**config.mk**
```make
export PLATFORM = asap7
export DESIGN_NAME = branch_predictor
export DESIGN_NICKNAME = d
export VERILOG_FILES = /design/src/rtl/branch_predictor_pkg.sv /design/src/rtl/branch_predictor_sat_counter2.sv /design/src/rtl/branch_predictor.sv
export SDC_FILE = /design/constraint.sdc
export NUM_CORES = 2
export LEC_CHECK = 0
export BUFFER_PORTS_ARGS = -buffer_cell BUFx4_ASAP7_75t_R
export CORE_MARGIN = 3
export CORE_UTILIZATION = 63
export CORNER = TC
export CTS_CLUSTER_SIZE = 8
export DETAILED_ROUTE_END_ITERATION = 8
export GPL_ROUTABILITY_DRIVEN = 0
export PLACE_DENSITY = 0.84
export SYNTH_ARGS = -nofsm -noshare
export SYNTH_HDL_FRONTEND = slang
export SYNTH_HIERARCHICAL = 1
export SYNTH_MINIMUM_KEEP_SIZE = 0
export SYNTH_SLANG_ARGS = --single-unit
```
**constraint.sdc**
```tcl
# times in ps, capacitances in fF
create_clock -name clk -period 680 [get_ports clk]
set_input_delay 34 -clock clk [delete_from_list [all_inputs] [get_ports clk]]
set_output_delay 34 -clock clk [all_outputs]
set_load 1 [all_outputs]
```
**src/rtl/branch_predictor_pkg.sv**
```systemverilog
// Shared constants for the fetch-side branch predictor and the PC select logic.
//   - 2-bit confidence counter encodings
//   - sequential PC increment
//   - PC source select codes consumed by the fetch PC mux
package branch_predictor_pkg;

  typedef enum logic [1:0] {
    CTR_SNT = 2'b00,
    CTR_WNT = 2'b01,
    CTR_WT  = 2'b10,
    CTR_ST  = 2'b11
  } ctr_e;

  localparam int PC_INC = 4;

  typedef enum logic [1:0] {
    PCSRC_SEQ      = 2'b00,
    PCSRC_BRANCH   = 2'b01,
    PCSRC_JUMP     = 2'b10,
    PCSRC_REDIRECT = 2'b11
  } pcsrc_e;

endpackage

```
**src/rtl/branch_predictor_sat_counter2.sv**
```systemverilog
// 2-bit saturating up/down counter step (combinational).
// Ports:
//   ctr_in  : current counter value
//   up      : 1 = step towards strongly taken, 0 = towards strongly not taken
//   ctr_out : next counter value, held at the end points
module sat_counter2
  import branch_predictor_pkg::*;
(
  input  logic [1:0] ctr_in,
  input  logic       up,
  output logic [1:0] ctr_out
);

  always_comb begin
    ctr_out = ctr_in;
    if (up) begin
      if (ctr_in != CTR_ST) ctr_out = ctr_in + 2'd1;
    end else begin
      if (ctr_in != CTR_SNT) ctr_out = ctr_in - 2'd1;
    end
  end

endmodule

```
**src/rtl/branch_predictor.sv**
```systemverilog
// Fetch-side branch predictor: direct-mapped BTB with 2-bit confidence counters,
// mispredict detection against the prediction carried down to EX, and
// saturating resolution statistics.
// Ports:
//   clk, rst                     : clock, synchronous active-high reset
//   if_pc                        : fetch PC being looked up
//   pred_taken, pred_target      : combinational prediction for if_pc
//   ex_branch, ex_pc, ex_taken,
//   ex_target                    : resolving conditional branch and its real outcome
//   ex_pred_taken, ex_pred_target: prediction that travelled with that branch
//   mispredict, correct_pc       : combinational flush/redirect request
//   stat_branches, stat_miss     : saturating resolved-branch / mispredict counts
module branch_predictor
  import branch_predictor_pkg::*;
#(
  parameter int ENTRIES = 16,
  parameter int PC_W    = 32,
  parameter int STAT_W  = 16
) (
  input  logic              clk,
  input  logic              rst,
  input  logic [PC_W-1:0]   if_pc,
  output logic              pred_taken,
  output logic [PC_W-1:0]   pred_target,
  input  logic              ex_branch,
  input  logic [PC_W-1:0]   ex_pc,
  input  logic              ex_taken,
  input  logic [PC_W-1:0]   ex_target,
  input  logic              ex_pred_taken,
  input  logic [PC_W-1:0]   ex_pred_target,
  output logic              mispredict,
  output logic [PC_W-1:0]   correct_pc,
  output logic [STAT_W-1:0] stat_branches,
  output logic [STAT_W-1:0] stat_miss
);

  localparam int IDX_W = $clog2(ENTRIES);
  localparam int TAG_W = PC_W - IDX_W - 2;
  localparam logic [PC_W-1:0] PC_STEP = PC_W'(PC_INC);

  logic [ENTRIES-1:0] valid_mem;
  logic [TAG_W-1:0]   tag_mem    [ENTRIES];
  logic [PC_W-1:0]    target_mem [ENTRIES];
  logic [1:0]         ctr_mem    [ENTRIES];

  logic [IDX_W-1:0] if_idx, ex_idx;
  logic [TAG_W-1:0] if_tag, ex_tag;
  logic             if_hit, ex_hit;
  logic [1:0]       ctr_next;

  assign if_idx = if_pc[IDX_W+1:2];
  assign if_tag = if_pc[PC_W-1:IDX_W+2];
  assign ex_idx = ex_pc[IDX_W+1:2];
  assign ex_tag = ex_pc[PC_W-1:IDX_W+2];

  // Lookup reads the table as it stands before this cycle's update (no bypass).
  assign if_hit = valid_mem[if_idx] && (tag_mem[if_idx] == if_tag);
  assign ex_hit = valid_mem[ex_idx] && (tag_mem[ex_idx] == ex_tag);

  // The table may still hold pre-reset contents during the first reset cycle,
  // so the prediction is forced to fall-through while rst is high.
  assign pred_taken  = !rst && if_hit && ctr_mem[if_idx][1];
  assign pred_target = pred_taken ? target_mem[if_idx] : if_pc + PC_STEP;

  assign mispredict = ex_branch &&
                      ((ex_taken != ex_pred_taken) ||
                       (ex_taken && (ex_target != ex_pred_target)));
  assign correct_pc = ex_taken ? ex_target : ex_pc + PC_STEP;

  sat_counter2 u_ctr (
    .ctr_in  (ctr_mem[ex_idx]),
    .up      (ex_taken),
    .ctr_out (ctr_next)
  );

  always_ff @(posedge clk) begin
    if (rst) begin
      valid_mem     <= '0;
      stat_branches <= '0;
      stat_miss     <= '0;
      for (int i = 0; i < ENTRIES; i++) begin
        tag_mem[i]    <= '0;
        target_mem[i] <= '0;
        ctr_mem[i]    <= CTR_WNT;
      end
    end else if (ex_branch) begin
      if (ex_hit) begin
        ctr_mem[ex_idx] <= ctr_next;
        if (ex_taken) target_mem[ex_idx] <= ex_target;
      end else if (ex_taken) begin
        // Allocation evicts whatever aliased into this slot.
        valid_mem[ex_idx]  <= 1'b1;
        tag_mem[ex_idx]    <= ex_tag;
        target_mem[ex_idx] <= ex_target;
        ctr_mem[ex_idx]    <= CTR_WT;
      end
      if (stat_branches != '1) stat_branches <= stat_branches + 1'b1;
      if (mispredict && (stat_miss != '1)) stat_miss <= stat_miss + 1'b1;
    end
  end

endmodule

```
Word-level counts from Yosys, hierarchy flattened
Memory sizes are Yosys's and may differ from the RTL's.
Index checks and enable logic that the tools add are counted.
{"block": "totals", "n_memories": 3, "mem_bits_rw": 960, "in_bits": 133, "reg_bits": 48, "wordCells": 80}
{"block": "op_classes", "n_lt_le_gt_ge": 3, "bitwise": 4, "n_mux": 37, "n_eq_ne": 7, "add_sub_neg": 6, "n_reduce_logical": 17}
{"name": "target_mem", "words": 16, "word_bits": 32, "rd": 1, "rd_ports_with_merged_regs": 0, "write_ports": 16, "line": "branch_predictor.sv:43", "text": "logic [PC_W-1:0] target_mem [ENTRIES];"}
{"name": "tag_mem", "words": 16, "word_bits": 26, "rd": 2, "rd_ports_with_merged_regs": 0, "write_ports": 16, "line": "branch_predictor.sv:42", "text": "logic [TAG_W-1:0] tag_mem [ENTRIES];"}
{"name": "ctr_mem", "words": 16, "word_bits": 2, "rd": 2, "rd_ports_with_merged_regs": 0, "write_ports": 16, "line": "branch_predictor.sv:44", "text": "logic [1:0] ctr_mem [ENTRIES];"}
{"operator": "$mux 32", "n": 4}
{"operator": "$add 32x3->32 const B", "n": 2}
{"operator": "$eq 26x26->1", "n": 2}
{"operator": "$add 16x1->16 const B", "n": 2}
{"operator": "$ne 16x16->1 const B", "n": 2}
{"operator": "$ne 32x32->1", "n": 1}
{"operator": "$reduce_or 32->1", "n": 1}
{"operator": "$mux 26", "n": 1}
{"operator": "$reduce_or 26->1", "n": 1}
{"operator": "$mux 1", "n": 21}
{"operator": "$or 16x16->16", "n": 1}
{"operator": "$mux 4", "n": 3}
{"operator": "$lt 4x5->1 const B", "n": 2}
{"operator": "$mux 2", "n": 5}
{"operator": "$bmux 1 s4", "n": 2}
{"operator": "$logic_and 1x1->1", "n": 8}
{"operator": "$demux 1 s4", "n": 1}
{"operator": "$ge 4x1->1 const B", "n": 1}
{"operator": "$reduce_and 2->1", "n": 2}
{"operator": "$reduce_and 3->1", "n": 1}
{"operator": "$add 2x1->2 const B", "n": 1}
{"operator": "$ne 2x2->1 const B", "n": 1}
{"operator": "$or 1x1->1", "n": 2}
{"operator": "$reduce_bool 2->1", "n": 1}
{"operator": "6 further kinds", "n": 6}

Logic depth before layout (Yosys ltp)
{"block": "depth", "word_depth": 10, "depth_mapped": 17}

By module
The synthesis kept the hierarchy.
{"module": "branch_predictor", "area_each_um2": 890.882, "instances": 1, "seq_area_each_um2": 293.933, "cells_per_inst": 7175}
{"module": "sat_counter2", "area_each_um2": 0.321, "instances": 1, "seq_area_each_um2": 0.000, "cells_per_inst": 3}

Least setup slack after synthesis
OpenSTA, ideal clock, no wires.
{"block": "synth_path", "kind": "input-to-reg", "start": "in ex_pc[2]", "end": "mem ctr_mem[0][0]", "slack_ps": 169.3, "t_arrival_ps": 493.1, "stages": 14, "path_cell_list": "BUFx3 > BUFx2 > OA211x2 > OA21x2 > OR4x1 > OR4x1 > OR5x1 > OR3x1 > OR5x1 > BUFx3 > BUFx6f > AOI21x1 > BUFx3 > OA21x2"}
{"item": "start: declaration", "line": "branch_predictor.sv:26", "text": "input logic [PC_W-1:0] ex_pc,"}
{"item": "end: declaration", "line": "branch_predictor.sv:44"}

Final worst setup path
{"block": "layout_path", "start": "in if_pc[2]", "end": "out pred_target[5]"}
{"block": "layout_between", "elab_chain_cells": 6, "elab_cells_between_ends": 11, "cone_classes": "1 x add/sub; 1 x eq/ne; 3 x mux; 3 x reduce/logical; 3 x memory"}
{"item": "start: declaration", "line": "branch_predictor.sv:22", "text": "input logic [PC_W-1:0] if_pc,"}
{"item": "$mem_v2 16x26 / $bmux 1 s4 (equally long branches)"}
{"item": "$eq 26x26->1 / $mux 1 (equally long branches)", "line": "branch_predictor.sv:57", "text": "assign if_hit = valid_mem[if_idx] && (tag_mem[if_idx] == if_tag);"}
{"item": "$logic_and 1x1->1", "line": "branch_predictor.sv:57"}
{"item": "$logic_and 1x1->1 (2 in series)", "line": "branch_predictor.sv:62", "text": "assign pred_taken = !rst && if_hit && ctr_mem[if_idx][1];"}
{"item": "$mux 32 *", "line": "branch_predictor.sv:63", "text": "assign pred_target = pred_taken ? target_mem[if_idx] : if_pc + PC_STEP;"}
{"item": "end: declaration", "line": "branch_predictor.sv:24", "text": "output logic [PC_W-1:0] pred_target,"}
Mark *: on every way between the ends. The rest lies on a longest branch, timed or not. The select of a mux whose other input is x is not followed.

==> results.toml <==
[floorplan]
initial_core_util = 0.636
die_x_um = 43.6
rows = 138
die_y_um = 43.6
die-area_um2 = 1900
boundaryPins = 231
core_area_um2 = 1400

[layout]
num-nets-final = 7260
final_cell_mix = "1,008 x DFFHQNx1, 692 x AO21x1, 532 x NAND2x1, 531 x INVx1, 458 x OA21x2"
seq_area_um2 = 294
area_growth_pct = 7.07
layout_commonest_cell = "DFFHQNx1"
num-fill-cells = 6488
layout-drive-gt1-share = 0.313
diodes = 0
fin_cells = 7486
multi_input_area_um2 = 513

[logic_synthesis]
syn_area_um2 = 891
yosysWarnings = 33
syn_area_per_cell_um2 = 0.124
syn_inst = 7178
yosysTopAreaCell = "DFFHQNx1"
ys_ff_latch = 1008
yosysUniqueCellTypes = 43
ys_top_cells_by_area = "DFFHQNx1 33%, AO21x1 6.8%, BUFx2 6.2%"
synth_nets = 7311
synth_top_area_frac = 0.330
yosysSeqAreaShare = 0.330

[timing]
slew_headroom = -0.00436
finalCriticalPeriod_ps = 685
fin_skew_ps = 17.0
max_freq_ghz = 1.46
slew_viol_final = 11
worst_pin_slew_ps = 321
fin_crit_sh = 1.01
fin_hold_ws_ps = 4.37
hold_viol_final = 0
finalSetupViolations = 4
fin_ws_ps = -5.45

[status]
status = "finished, violations left"
violations = "slew limit, setup timing"

[routing]
viasPerCell = 10.0
vias = 74980
wl_per_cell_um = 3.95
routed_wl_mm = 29.6
route.layer.m2.wl_mm = 7.69
routed-wl-m3_mm = 13.3
drtIter0Drc = 2497
ant_nets = 0
drc = 0
firstDrtPassIters = 5
m4_length_mm = 6.51

[power_and_ir_drop]
p_per_area_nw_per_um2 = 5080
leakage_uw = 0.905
irDropWorstVdd_mv = 4.13
p_total_uw = 4840

[worst_setup_path]
r2r_setup_slack_ps = 70
required_ps = 646
reg2reg_from = "tag_mem[14][3]$_SDFFCE_PN0P_"
critPathLaunchType = "input pin"
rr_worst_depth = 11
worstPathArrival_ps = 651
r2r_end = "tag_mem[15][0]$_SDFFCE_PN0P_"
critPathMaxFanout = 96
path_class = "in2out"
worstSetupEndpointType = "output pin"

[cts]
ctsRootBufferMaster = "BUFx8"
cts_tree = "done"
clkTransAtPathRegs_ps = 9
cts_max_level = 4
numCtsBuffers = 143
max-clock-path-buffers = 3
clkLatencyLatePin_ps = 129
cts.sinks = 1008

[worst_hold_path]
min_path_cells = 4
min_to = "stat_miss[14]$_SDFFE_PP0P_"
hold_class = "in2reg"
min-delay-start = "ex_pred_taken"

[global_routing]
grt_pass1_wl_mm = 41.2
grt_overflow = 0
grt_pass1_vias = 63680
grt_max_degree = 125
grt_usage = 0.177

[place]
placed_cells = 7147
io_buffer_count = 230
dp_slack_ps = 44.6
place_hpwl_mm = 18.7

[flow_run]
cap_viol_max_count = 0
==> kinds of logic (layout without fill, tap and decap cells) <==
family	count (synthesis)	in the layout	synth area share
AO/OA/AOI/OAI	2441	2441	0.326
AND/OR/NAND/NOR	2268	2268	0.231
buffers and inverters	1353	1315	0.0943
flip-flops	1008	1008	0.330
XOR/XNOR	106	106	0.0191
adder cells (fa/ha/maj)	2	2	0.000294
==> metrics by stage <==
stage	area (um2)	setup TNS, ps	util
5_1_grt	954	-0.638	0.681
3_5_place_dp	888	0	0.634
2_1_floorplan	891	0	-
6_report	954	-7.97	0.681
3_3_place_gp	888	0	0.634
4_1_cts	954	0	0.681
==> routing by layer <==
metal,up-vias,global-route usage,part of all wire
M3,9012,0.335,0.45
M1,25275,-,-
M2,39160,0.357,0.26
M4,1413,0.105,0.22
M6,16,0.000830,0.0031
M5,104,0.0704,0.066
M7,-,0.00288,0.0018
==> cell type report <==
type	instances	area share
timing repair buffer	616	0.0631
clock inverter	13	0.00669
sequential	1008	0.308
tap	346	0.0106
clock buffer	145	0.0486
multi-input combinational	4817	0.538
inverter	541	0.0251
==> report_power, final <==
part	switching (uW)	internal (uW)
logic	391	261
registers	17.6	1810
clock network	882	1480
==> cells in the mapped netlist <==
master    number
INVx2          3
BUFx2        754
NOR3x1        23
OA31x2         2
NAND2x1      532
OR2x2         40
AND4x1        92
AOI21x1       49
OA33x2         5
INVx1        538
NOR2x1       281
AND5x1        35
AOI211x1      49
OA22x2        37
XOR2x2        31
AND3x1       445
AO221x1       29
OAI21x1      358
AO222x2        1
OA222x2       91
AND2x2       370
BUFx3         52
AOI221x1     222
DFFHQNx1    1008
AO211x2        7
OR3x1        341
OR5x1         19
OA211x2      311
MAJx2          2
BUFx4f         2
AOI22x1       14
OAI22x1        5
AO31x2         2
AO33x2        18
NAND3x2        1
XNOR2x2       75
AO32x1        64
BUFx6f         4
OR4x1         69
AO21x1       692
AO22x1        27
NAND3x1       20
OA21x2       458
==> registers in the layout (all words and copies together), names as in the netlist <==
register	cells
target_mem	512
tag_mem	416
ctr_mem	32
stat_branches	16
stat_miss	16
valid_mem	16
==> worst max-delay path, stage by stage <==
cell and delay (ps):
BUFx6f 24, BUFx24 42, OA211x2 100, OR3x1 40, NAND3x1 23, AND4x1 33
AND5x1 42, AND5x1 52, NAND3x1 42, BUFx3 44, AND3x1 25, OR3x1 35
BUFx4 30
==> worst max-delay path by stage <==
stage	end	from	slack [ps]	depth (start not counted)
2_1_floorplan	ctr_mem[0][0]$_SDFFCE_PN1P_	ex_pc[2]	169	14
3_5_place_dp	tag_mem[9][16]$_SDFFCE_PN0P_	ex_pc[3]	45	13
6_report	pred_target[5]	if_pc[2]	-5	13
5_1_grt	pred_target[4]	tag_mem[11][12]$_SDFFCE_PN0P_	-0.6	12
3_3_place_gp	tag_mem[9][5]$_SDFFCE_PN0P_	ex_pc[3]	50	13
4_1_cts	pred_target[4]	tag_mem[11][12]$_SDFFCE_PN0P_	9	12
==> repair_timing <==
item,in CTS,in global routing
resized for setup,0,2
endpoints found under the hold margin,737,0
hold buffers,179,0
endpoints found under the setup margin,0,3
setup buffers,0,2
Power figures use the tool's default switching activity.
